File: config.mk
export PLATFORM = asap7
export DESIGN_NAME = rv_enq_fifo
export DESIGN_NICKNAME = d
export VERILOG_FILES = /design/src/rtl/rv_enq_fifo.sv
export SDC_FILE = /design/constraint.sdc
export NUM_CORES = 1
export LEC_CHECK = 0
export BUFFER_PORTS_ARGS = -buffer_cell BUFx2_ASAP7_75t_R
export CAP_MARGIN = 20
export CORE_ASPECT_RATIO = 1.25
export CORE_MARGIN = 1
export CORE_UTILIZATION = 55
export CORNER = TC
export DETAILED_ROUTE_END_ITERATION = 12
export GPL_TIMING_DRIVEN = 0
export PLACE_DENSITY = 0.77
export SYNTH_ARGS = -nofsm -noshare
export SYNTH_HDL_FRONTEND = slang
export SYNTH_SLANG_ARGS = --single-unit
File: constraint.sdc
# times in ps, capacitances in fF
create_clock -name CLK -period 490 [get_ports CLK]
set_input_delay 73.5 -clock CLK [delete_from_list [all_inputs] [get_ports CLK]]
set_output_delay 73.5 -clock CLK [all_outputs]
set_load 1 [all_outputs]
File: src/rtl/rv_enq_fifo.sv
// rv_enq_fifo: ready/valid FIFO with registered outputs and no bypass path,
// buffering producer items while the downstream consumer stalls.
module rv_enq_fifo #(
    parameter int WIDTH = 5,
    parameter int DEPTH = 4
) (
    input  logic                     CLK,
    input  logic                     ASYNCRESETN,
    input  logic [WIDTH-1:0]         I_data,
    input  logic                     I_valid,
    output logic                     I_ready,
    output logic [WIDTH-1:0]         O_data,
    output logic                     O_valid,
    input  logic                     O_ready,
    output logic [$clog2(DEPTH):0]   count
);
    localparam int AW = $clog2(DEPTH);
    localparam int CW = AW + 1;
    logic [WIDTH-1:0] mem [DEPTH];
    logic [AW-1:0]    wp, rp;
    logic [CW-1:0]    cnt;
    logic             enq, deq;
    // Handshake flags derive from registered state only, so no input-to-output paths exist.
    assign I_ready = cnt != CW'(DEPTH);
    assign O_valid = cnt != '0;
    assign O_data  = mem[rp];
    assign count   = cnt;
    assign enq     = I_valid && I_ready;
    assign deq     = O_valid && O_ready;
    always_ff @(posedge CLK or negedge ASYNCRESETN) begin
        if (!ASYNCRESETN) begin
            wp  <= '0;
            rp  <= '0;
            cnt <= '0;
            for (int i = 0; i < DEPTH; i++) mem[i] <= '0;
        end else begin
            if (enq) begin
                mem[wp] <= I_data;
                wp      <= wp + AW'(1);
            end
            if (deq) rp <= rp + AW'(1);
            cnt <= cnt + CW'(enq) - CW'(deq);
        end
    end
endmodule

[Word-level counts from Yosys, hierarchy flattened]
Index checks and enable logic that the tools add are counted.
Word-level totals
  output and inout port bits: 10
  register bits after elaboration: 27
Operators by class
  bitwise logic cells: 2
  equal/unequal tests: 1
  add/sub/neg operators: 4
  muxes and demuxes: 6
  reduce and logical (&&, ||, !) cells: 4
  $lt $le $gt $ge: 3
Operator list (number)
  20-bit bitwise mux: 1
  5-bit 2-to-1 mux: 3
  5-bit binary-select mux with 2-bit select: 1
  5-bit demux with 2-bit select: 1
  3-bit >= comparator, second input constant: 2
  2-bit inverter with 3-bit output: 2
  2-bit by 1-bit adder with 2-bit output, second input constant: 2
  3-bit by 1-bit adder with 3-bit output: 1
  1-bit logical AND: 3
  3-bit by 1-bit less-than comparator with 1-bit output, second input constant: 1
  3-bit inequality test, second input constant: 1
  3-bit nonzero test: 1
  3-bit by 1-bit subtractor with 3-bit output: 1

[Longest topological paths before layout]
Gate-level depths: netlist (run 1).
  depth in word-level cells: 6
  depth in mapped cells: 8
  mapped depth without buffers: 6

[Worst setup path before layout (run 1)]
Ideal clock, no wire load.
  kind: register -> register
  from: register cnt[1] (netlist: count[1])
  to: register cnt[2] (netlist: count[2])
  setup slack: 202.6 ps
  buffers on the path: 2
  stages on the path, launching flop included: 9
  data required time: 471.2 ps
  arrival: 268.6 ps
  clock period less this slack: 287.4 ps
  cell sequence: DFFASRHQNx1 -> BUFx6f -> NAND2x2 -> OR2x2 -> BUFx3 -> AO21x1 -> FAx1 -> XNOR2x2 -> XNOR2x2
On the way
  longest elaborated chain between the ends: 4
  elaborated cells between the ends (all ways): 6
  those cells by class: 2 x add/sub; 1 x eq/ne; 3 x reduce/logical
RTL lines
  start, declared: line 21  | logic [CW-1:0] cnt;
  start signal, assigned: line 42  | cnt <= cnt + CW'(enq) - CW'(deq);
  3-bit inequality test: line 24  | assign I_ready = cnt != CW'(DEPTH);
  net I_ready: line 11  | output logic I_ready,
  1-bit logical AND: line 28  | assign enq = I_valid && I_ready;
  3-bit by 1-bit adder with 3-bit output: line 42
  3-bit by 1-bit subtractor with 3-bit output: line 42
The timed path passes the listed nets, and every way through them passes these cells.
A chain may end at the register's enable or synchronous reset.

[Final worst setup path (run 1)]
  from: register rp[0]
  to: output port O_data[3]
On the way
  longest elaborated chain between the ends: 4
RTL lines
  start, declared: line 20  | logic [AW-1:0] wp, rp;
  start signal, assigned: line 41  | if (deq) rp <= rp + AW'(1);
  2-bit inverter with 3-bit output (not written as such): line 26  | assign O_data = mem[rp];
  5-bit binary-select mux with 2-bit select: line 26
  5-bit 2-to-1 mux (not written as such) (2 in a row): line 26
  end, declared: line 12  | output logic [WIDTH-1:0] O_data,
Every way passes these cells. The select of a mux whose other input is x is not followed.

==> metrics.cfg, run 1 <==
[clock_tree]
postCtsSetupRepairBufs = 0
cts.repair.resized = 0
root_buffer = BUFx2
clkTransAtPathRegs_ps = 47
hold_buffers = 0
h-tree-depth = 1
clockBufferDepth = 2
cts_buffers = 3
cts_tree = built
cts_sinks = 27
clk_latency_ps = 53

[sta]
rsz0062_at_grt = false
finalSetupTns_ps = 0
hold_viol_final = 0
period_share_pct = 71.0
clock_skew_ps = 6.06
final-setup-viol-count = 0
slew_headroom_pct = 61.4
fmaxAchievable_mhz = 2880
tightest_slew_ps = 123
whs_ps = 27.1
finalCriticalPeriod_ps = 348
slew_viol_final = 0

[power_and_ir_drop]
power-per-cell-area_nw_per_um2 = 14600
power.total_mw = 0.385
ir_worst_vdd_v = 0.00618
leakagePower_nw = 16.5

[final_layout]
drive_gt1_share_pct = 32.5
finalNetCount = 211
final-instance-count-excl-fill = 250
syn2layout_area_growth_pct = 18.7
finalInstanceArea_sq_um = 26.3
antenna_cells = 0
layout_common_cells = DFFASRHQNx1 (27), TIEHIx1 (27), BUFx2 (22), INVx1 (20), AO21x1 (17)

[synthesis]
ys_seq_area_share_pct = 46.2
syn_area_sq_um = 22.1
synth_top_cell_area_share_pct = 46.2
syn_area_per_cell_sq_um = 0.145
synth_top_area_cell = DFFASRHQNx1
ys_seq_elements = 27
ys_types = 27
synth_cells = 153
yosys_warnings = 1
yosys-top-cells-area = DFFASRHQNx1 (46%), AO21x1 (6.7%), NAND2x1 (6.3%), OA21x2 (5.1%), NOR2x1 (4.3%)

[worst_setup_path]
path_cells = BUFx2 -> NAND2x1 -> OA211x2 -> AO21x1 -> BUFx2
cpMostUsedCell = BUFx2
timing.rr.start = count[1]$_DFF_PN0_
reg2reg_depth = 8
critPathBufInv = 2
end_kind = output port
rr_endpoint = count[2]$_DFF_PN0_
critPathSlowestCell = DFFASRHQNx1
arrival_ps = 274
rrSetupSlack_ps = 191
path_delay_family = flip-flops
path_class = reg2out
slowest_delay_ps = 80
start_kind = flop
crit_fanout = 10
cp.required_ps = 417

[min_path]
hold_class = in2async

[grt]
grt_pass1_wl_um = 617
grtUsageTotal_pct = 6.99
grt_max_degree = 28
gr-total-overflow = 0
use_m3_pct = 15.9
busiest_layer = M3
grt_use_m4_pct = 1.73
use_m2_pct = 13.7
grt_pass1_vias = 1444

[routing]
dr.pass1.iters = 2
drt_iter0_drc = 37
drt_wl_total_um = 371
final_antenna_net_count = 0
viasPerCell = 5.69
wl_per_cell_um = 1.48
num_vias = 1423
drc = 0

[run]
maxCapViolCount = 0

[placement]
hpwl_um = 277
place_area_sq_um = 26.0
gp_congestion = 0.506
place_inst = 246
portBuffers = 17

[floorplanning]
rows = 25
io_pins = 19
coreArea_sq_um = 37.9
initial_core_util_pct = 58.4
die_area_sq_um = 69.8
die_w_um = 7.68
die_h_um = 9.09

[run_status]
status = finished clean

-- per-stage QoR --
step / setup WS [ps] / utilization (%)
6_report: 142 / 69.3
5_1_grt: 137 / 69.3
4_1_cts: 143 / 69.3
3_5_place_dp: 194 / 68.5
3_3_place_gp: 197 / 68.5
2_1_floorplan: 203 / -
-- where the power goes --
group          switching [mW]  internal [mW]  total, mW
logic                  0.0954          0.120      0.216
registers              0.0279          0.113      0.141
clock network          0.0203        0.00744     0.0278
-- synthesized netlist by cell type --
master / n
DFFASRHQNx1: 27
INVx1: 20
AO21x1: 17
NAND2x1: 16
NOR2x1: 11
OA21x2: 11
OA211x2: 8
AND3x1: 6
BUFx6f: 6
AND2x2: 3
AND4x1: 3
AO21x2: 3
XNOR2x2: 3
BUFx2: 2
NAND2x2: 2
OR2x2: 2
XNOR2x1: 2
XOR2x2: 2
AOI21x1: 1
BUFx3: 1
BUFx4f: 1
FAx1: 1
NAND3x1: 1
NOR3x1: 1
OAI21x1: 1
OR3x1: 1
TIEHIx1: 1
-- how the worst max path moves through the flow --
stage / from / end / slack [ps] / depth (start not counted)
2_1_floorplan: count[1]$_DFF_PN0_ / count[2]$_DFF_PN0_ / 203 / 8
3_3_place_gp: count[1]$_DFF_PN0_ / count[2]$_DFF_PN0_ / 197 / 8
3_5_place_dp: count[1]$_DFF_PN0_ / count[2]$_DFF_PN0_ / 194 / 8
4_1_cts: rp[0]$_DFFE_PN0P_ / O_data[3] / 143 / 5
5_1_grt: rp[0]$_DFFE_PN0P_ / O_data[3] / 137 / 5
6_report: rp[0]$_DFFE_PN0P_ / O_data[3] / 142 / 5
-- sequential cells by signal, indices dropped and copies added (netlist names) --
| name | count |
|---|---|
| rp | 2 |
| mem | 20 |
| count | 3 |
| wp | 2 |
-- per-layer routing --
metal | wire [um] | up-vias
M4 | 32 | 14
M7 | 0 | -
M6 | 0 | 0
M2 | 123 | 776
M3 | 200 | 80
M5 | 14 | 0
M1 | - | 553
-- area by class of cell --
class	instances	area [sq um]
fillers	226	11.6
inverters	20	0.875
multi-input cells	95	9.77
repair buffers	17	1.24
flip-flops and latches	27	10.2
well taps	50	1.46
plain buffers	10	1.22
clock buffers	3	0.219
tie cells	27	1.18
clock inverters	1	0.0875
-- logic make-up (layout without fill, tap and decap cells) --
kind of cell	count (synthesis)	after routing	synth area share [%]
AO/OA/AOI/OAI	41	41	18.4
XOR/XNOR	7	7	5.20
adder cells (fa/ha/maj)	1	1	0.922
buffers and inverters	30	51	9.48
flip-flops	27	27	46.2
other	1	27	0.197
AND/OR/NAND/NOR	46	46	19.6
Power figures use the tool's default switching activity.
==> run 2: changes to the inputs <==
Settings changed: ABC_AREA set to 1.
Clock period 490 ps to 330 ps, I/O delays scaled along.
==> run 2 against run 1 <==
  * Critical endpoint is now O_data[4]
  * Register-to-register slack got worse by 160 ps
  * Flip-flop and latch count is the same
  * Non-clock buffer count rose by 1
  * Via count rose by 6.5%
  * Critical path type unchanged
  * Highest routed layer unchanged
  * Clock skew fell by 0.52 ps
  * Die area up 5.9%
  * Clock power up 52%
  * Combinational power is 69% higher
  * First-iteration DRC count fell by 46%
  * Synthesized area up 7.8%
  * Global-route usage rose by 0.33 points
  * Sequential share of layout area fell by 2.8 points
==> metrics.cfg, run 2 <==
[run_status]
status = finished clean

[clock_tree]
clkTransAtPathRegs_ps = 49  ; +3 ps
root_buffer = BUFx2
h-tree-depth = 1  ; unchanged
cts_buffers = 3  ; unchanged
clockBufferDepth = 2  ; unchanged
clk_latency_ps = 53  ; about the same
cts_tree = built
cts_sinks = 27  ; unchanged

[final_layout]
nFillCells = 205  ; -9.3%
finalNetCount = 225  ; +6.6%
syn2layout_area_growth_pct = 18.6  ; about the same
largest_register_ffs = 20  ; unchanged
final_common_cell = INVx1
largest-register = mem
layout_common_cells = INVx1 (29), BUFx2 (28), OAI21x1 (27), DFFASRHQNx1 (27), TIEHIx1 (27)
antenna_cells = 0  ; unchanged
drive_gt1_share_pct = 25.7  ; -6.8 points

[floorplanning]
die_w_um = 7.89  ; +2.8%
initial_core_util_pct = 58.3  ; -0.13 points
io_pins = 19  ; unchanged
die_h_um = 9.37  ; +3.0%
rows = 26  ; +4.0%
die_area_sq_um = 73.9  ; +5.9%
coreArea_sq_um = 40.9  ; +8.0%

[sta]
finalCriticalPeriod_ps = 309
final-setup-viol-count = 0  ; unchanged
finalSetupTns_ps = 0  ; unchanged
tightest_slew_ps = 124  ; +0.696 ps
slew_viol_final = 0  ; unchanged
fmaxAchievable_mhz = 3240
clock_skew_ps = 5.53  ; -0.524 ps
rsz0062_at_grt = false
slew_headroom_pct = 61.2  ; -0.22 points
hold_viol_final = 0  ; unchanged
period_share_pct = 93.6

[min_path]
hold_class = in2async

[synthesis]
synth_top_area_cell = DFFASRHQNx1
ys_types = 18  ; -33%
syn_area_per_cell_sq_um = 0.146  ; +0.54%
synth_flop_cell = DFFASRHQNx1
synth_top_cell_area_share_pct = 42.9  ; -3.3 points
yosys_warnings = 1  ; unchanged
yosys-top-cells-area = DFFASRHQNx1 (43%), OAI21x1 (13%), AO21x1 (9.5%), NAND2x2 (7.3%), NAND3x1 (6.7%)
syn_area_sq_um = 23.9  ; +7.8%
ys_seq_area_share_pct = 42.9  ; -3.3 points
ys_seq_elements = 27  ; unchanged
synth.top_cells.by_count = INVx1 (29), DFFASRHQNx1 (27), OAI21x1 (27)
synth_cells = 164  ; +7.2%
synth_most_common_cell = INVx1
async_flop_share_pct = 100  ; unchanged

[worst_setup_path]
path_class = reg2out
path_delay_family = buffers and inverters
end_kind = output port
start_kind = flop
crit_start = rp[0]$_DFFE_PN0P_
path_depth = 6  ; +1
reg2reg_depth = 7  ; -1
cp.required_ps = 281  ; -136 ps
critPathBufInv = 3  ; +1
timing.rr.start = count[2]$_DFF_PN0_
critPathSlowestCell = DFFASRHQNx1
path_cells = BUFx2 -> INVx1 -> AO21x1 -> AO21x1 -> NAND2x1 -> BUFx2
crit_fanout = 8  ; -2
slowest_delay_ps = 63  ; -17 ps
arrival_ps = 259  ; -15 ps

[placement]
hpwl_um = 310  ; +12%
gp_congestion = 0.514  ; +1.6%
portBuffers = 18  ; +1

[power_and_ir_drop]
power-per-cell-area_nw_per_um2 = 21300  ; +46%
ir_worst_vdd_v = 0.00840  ; +36%
power.total_mw = 0.603  ; +57%
leakagePower_nw = 16.2  ; -2.0%

[routing]
wl_per_cell_um = 1.53  ; +3.1%
drt_wl_total_um = 407  ; +9.7%
drt-m2-wl_um = 135  ; +9.8%
viasPerCell = 5.70  ; +0.13%
m3_length_um = 226  ; +13%
num_vias = 1516  ; +6.5%
dr.pass1.iters = 2  ; unchanged
wl_m4_um = 28  ; -13%
drt_iter0_drc = 20  ; -46%
final_antenna_net_count = 0  ; unchanged
drc = 0  ; unchanged

[grt]
grt_pass1_wl_um = 677  ; +9.7%
gr-total-overflow = 0  ; unchanged
grtUsageTotal_pct = 7.32  ; +0.33 points
grt_pass1_vias = 1479  ; +2.4%
grt_max_degree = 28  ; unchanged

[run]
maxCapViolCount = 0  ; unchanged

## run 2: cell count changes after synthesis, sizes merged, moves of 6 or more
cell and delta:
AND3 -6, AO21 +6, INV +10, NAND3 +9, NOR2 -8, OA21 -11
OA211 -8, OAI21 +26, XOR2 +6
## run 2: what timing repair did
action	in CTS	in global routing
hold buffers	0	0
setup buffers	1	1
endpoints found under the setup margin	1	1
pin swaps	0	1
resized for setup	0	0
## run 2: layout make-up
cell class	count	area (sq um)	share of cell area (%)
Multi-Input combinational cell	98	11.6	40.8
Sequential cell	27	10.2	36.1
Tap cell	52	1.52	5.36
Timing Repair Buffer	20	1.49	5.25
Inverter	30	1.37	4.84
Tie cell	27	1.18	4.17
Buffer	8	0.656	2.32
Clock buffer	3	0.219	0.772
Clock inverter	1	0.0875	0.309
## run 2: cell families (layout without fill, tap and decap cells)
group,Yosys count,after routing,synth area share [%]
DFF,27,27,42.9
adders and majority gates,1,1,0.855
buffers and inverters,38,62,8.49
xor gates and xnor gates,8,8,5.44
other,1,27,0.183
AOI/OAI and AO/OA,53,53,22.7
and+or+nand+nor,36,36,19.4
## run 2: layer usage
metal | vias up | share of wire [%] | GRT usage, %
M7 | - | 0 | 0
M6 | 0 | 0 | 0
M5 | 0 | 4.2 | 2.60
M4 | 18 | 6.9 | 1.52
M3 | 70 | 56 | 15.7
M2 | 844 | 33 | 15.7
M1 | 584 | - | -
## run 2: metrics by stage
step / cell area (sq um) / setup WS [ps] / hold slack, ps / cells / util, %
after floorplan: 25.0 / 3.17 / 28.3 / 190 / -
after global placement: 27.8 / -6.31 / 67.3 / 260 / 68.0
after detailed placement: 27.8 / -14.9 / 67.9 / 260 / 68.0
after CTS: 28.2 / 2.54 / 8.27 / 265 / 68.9
after global routing: 28.3 / 8.23 / 6.76 / 266 / 69.2
final: 28.3 / 21.1 / 5.90 / 266 / 69.2
## run 2: worst paths after layout
| check | endpoint | slack, ps |
|---|---|---|
| worst max-delay path | O_data[4] | 21 |
| worst min-delay path | mem[12]$_DFFE_PN0P_ | 6 |
| worst max register to register | count[2]$_DFF_PN0_ | 28 |
| worst min register to register | mem[18]$_DFFE_PN0P_ | 65 |
| max in group asynchronous | mem[3]$_DFFE_PN0P_ | 292 |
| min in group CLK | mem[19]$_DFFE_PN0P_ | 17 |
## run 2: worst reg2reg max path, stage by stage (launching register included)
cell	delay [ps]
DFFASRHQNx1	85
INVx1	31
OAI21x1	26
XOR2x2	45
AND2x2	23
FAx1	19
XOR2x2	32
XOR2x2	33
## run 2: power breakdown
group,internal [mW],total [mW],switching [mW]
registers,0.164,0.196,0.0318
clock network,0.0111,0.0422,0.0311
logic,0.160,0.365,0.205
==> run 3: changes to the inputs <==
Settings changed: GPL_TIMING_DRIVEN 0 to unset.
==> run 3 against run 2 <==
  * Via count down 1.8%
  * Final cell count fell by 2.3%
  * Critical path depth rose by 1
  * Critical endpoint is now count[2]$_DFF_PN0_
  * Clock skew shrank 0.73 ps
  * Count of clock-buffer cells in the layout increased by 1
  * Utilization is 1.2 points lower
  * Non-clock buffer count fell by 6
  * Setup slack improved by 1.1 ps
  * Hold slack gained 2.3 ps
  * Final area shrank 1.8%
  * Fmax increased by 0.36%
==> metrics.cfg, run 3 (same netlist as run 2, synthesis figures left out) <==
[final_layout]
final_common_cell = INVx1
antenna_cells = 0  ; unchanged
layout_common_cells = INVx1 (29), OAI21x1 (27), DFFASRHQNx1 (27), TIEHIx1 (27), AO21x1 (26)
syn2layout_area_growth_pct = 16.6
largest-register = mem
largest_register_ffs = 20  ; unchanged
finalNetCount = 219  ; -2.7%
drive_gt1_share_pct = 23.6  ; -2.1 points
nFillCells = 231  ; +13%

[placement]
gp_congestion = 0.544  ; +5.9%
hpwl_um = 315  ; +1.7%
portBuffers = 18  ; unchanged

[clock_tree]
clk_latency_ps = 51  ; -2 ps
h-tree-depth = 1  ; unchanged
cts_tree = built
clkTransAtPathRegs_ps = 44  ; -5 ps
cts_sinks = 27  ; unchanged
clockBufferDepth = 2  ; unchanged
root_buffer = BUFx2
cts_buffers = 3  ; unchanged
hold_buffers = 0  ; unchanged
cts.repair.resized = 0  ; unchanged
postCtsSetupRepairBufs = 0  ; -1

[sta]
hold_viol_final = 0  ; unchanged
finalSetupTns_ps = 0  ; unchanged
whs_ps = 8.20  ; +2.30 ps
tightest_slew_ps = 143  ; +19.0 ps
fmaxAchievable_mhz = 3250  ; +0.36%
period_share_pct = 93.3  ; -0.33 points
rsz0062_at_grt = false
finalCriticalPeriod_ps = 308  ; -1.10 ps
final-setup-viol-count = 0  ; unchanged
clock_skew_ps = 4.80  ; -0.732 ps
slew_viol_final = 0  ; unchanged
slew_headroom_pct = 55.3  ; -5.9 points

[worst_setup_path]
crit_fanout = 4  ; -4
arrival_ps = 349  ; +89 ps
rrSetupSlack_ps = 22  ; -6 ps
reg2reg_depth = 7  ; unchanged
start_kind = flop
end_kind = flop
cp.required_ps = 371  ; +90 ps
path_class = reg2reg

[power_and_ir_drop]
swShare_pct = 44.4  ; about the same
ir_worst_vdd_v = 0.00774  ; -7.9%
switchingPower_mw = 0.262  ; -2.1%
p_clk_share_pct = 6.8  ; -0.2 points
power-per-cell-area_nw_per_um2 = 21200  ; -0.31%
leakagePower_nw = 15.6  ; -3.8%
intPower_mw = 0.328  ; -2.0%
power.total_mw = 0.591  ; -2.1%
p_comb_share_pct = 58.8  ; -1.8 points
p_seq_share_pct = 34.4  ; +2.0 points

[routing]
wl_per_cell_um = 1.57  ; +2.3%
viasPerCell = 5.73  ; +0.49%
m3_length_um = 230  ; +1.8%
final_antenna_net_count = 0  ; unchanged
drt-m2-wl_um = 131  ; -3.0%
drc = 0  ; unchanged
dr.pass1.iters = 3  ; +1
drt_iter0_drc = 19  ; -5.0%
num_vias = 1489  ; -1.8%
drt_wl_total_um = 407  ; unchanged
wl_m4_um = 28  ; unchanged

[run_status]
status = finished clean

[grt]
grt_pass1_wl_um = 680  ; +0.44%
grtUsageTotal_pct = 7.32  ; about the same
grt_max_degree = 28  ; unchanged
gr-total-overflow = 0  ; unchanged
grt_pass1_vias = 1520  ; +2.8%

[floorplanning]
coreArea_sq_um = 40.9  ; unchanged
io_pins = 19  ; unchanged
die_w_um = 7.89  ; unchanged
die_area_sq_um = 73.9  ; unchanged
die_h_um = 9.37  ; unchanged
initial_core_util_pct = 58.3  ; unchanged
rows = 26  ; unchanged

[run]
maxCapViolCount = 0  ; unchanged

[min_path]
hold_class = in2async

[run 3: final timing paths]
check	start	to
min	ASYNCRESETN	mem[13]$_DFFE_PN0P_
min in group CLK	I_data[4]	mem[9]$_DFFE_PN0P_
max reg2reg	count[1]$_DFF_PN0_	count[2]$_DFF_PN0_
max in group asynchronous	ASYNCRESETN	count[2]$_DFF_PN0_
min reg2reg	mem[15]$_DFFE_PN0P_	mem[15]$_DFFE_PN0P_
max	count[1]$_DFF_PN0_	count[2]$_DFF_PN0_
[run 3: per-layer routing]
| layer | up-vias | GRT usage (%) | part of all wire, % |
|---|---|---|---|
| M6 | 0 | 0 | 0 |
| M3 | 74 | 16.3 | 57 |
| M7 | - | 0 | 0 |
| M5 | 2 | 2.71 | 3.9 |
| M4 | 16 | 1.46 | 6.9 |
| M2 | 825 | 14.9 | 32 |
| M1 | 572 | - | - |
[run 3: power by group through the flow]
stage | Sequential (mW) | Combinational [mW] | Clock [mW]
2_1_floorplan | 0.197 | 0.301 | 0
3_3_place_gp | 0.205 | 0.344 | 0
3_5_place_dp | 0.207 | 0.349 | 0
4_1_cts | 0.203 | 0.350 | 0.0412
5_1_grt | 0.206 | 0.366 | 0.0430
6_report | 0.203 | 0.347 | 0.0405
[run 3: critical path, stage by stage, from the launching register on]
cell and delay (ps):
DFFASRHQNx1 92, NAND2x2 30, OAI21x1 23, XOR2x2 44, AND2x2 24, FAx1 19
XOR2x2 33, XOR2x2 32
[run 3: cell type report]
cell class,instances,area (sq um),share of cell area [%]
Tie cell,27,1.18,4.25
Clock buffer,4,0.292,1.05
Multi-Input combinational cell,98,11.6,41.6
Timing Repair Buffer,22,1.66,5.97
Inverter,30,1.37,4.93
Sequential cell,27,10.2,36.8
Tap cell,52,1.52,5.45
[run 3: metrics by stage]
step / cells / setup WS (ps) / utilization (%) / instance area [sq um]
2_1_floorplan: 190 / 3.17 / - / 25.0
3_3_place_gp: 256 / 35.7 / 67.2 / 27.5
3_5_place_dp: 256 / 27.2 / 67.2 / 27.5
4_1_cts: 260 / 22.7 / 67.9 / 27.8
5_1_grt: 260 / 15.6 / 67.9 / 27.8
6_report: 260 / 22.2 / 67.9 / 27.8
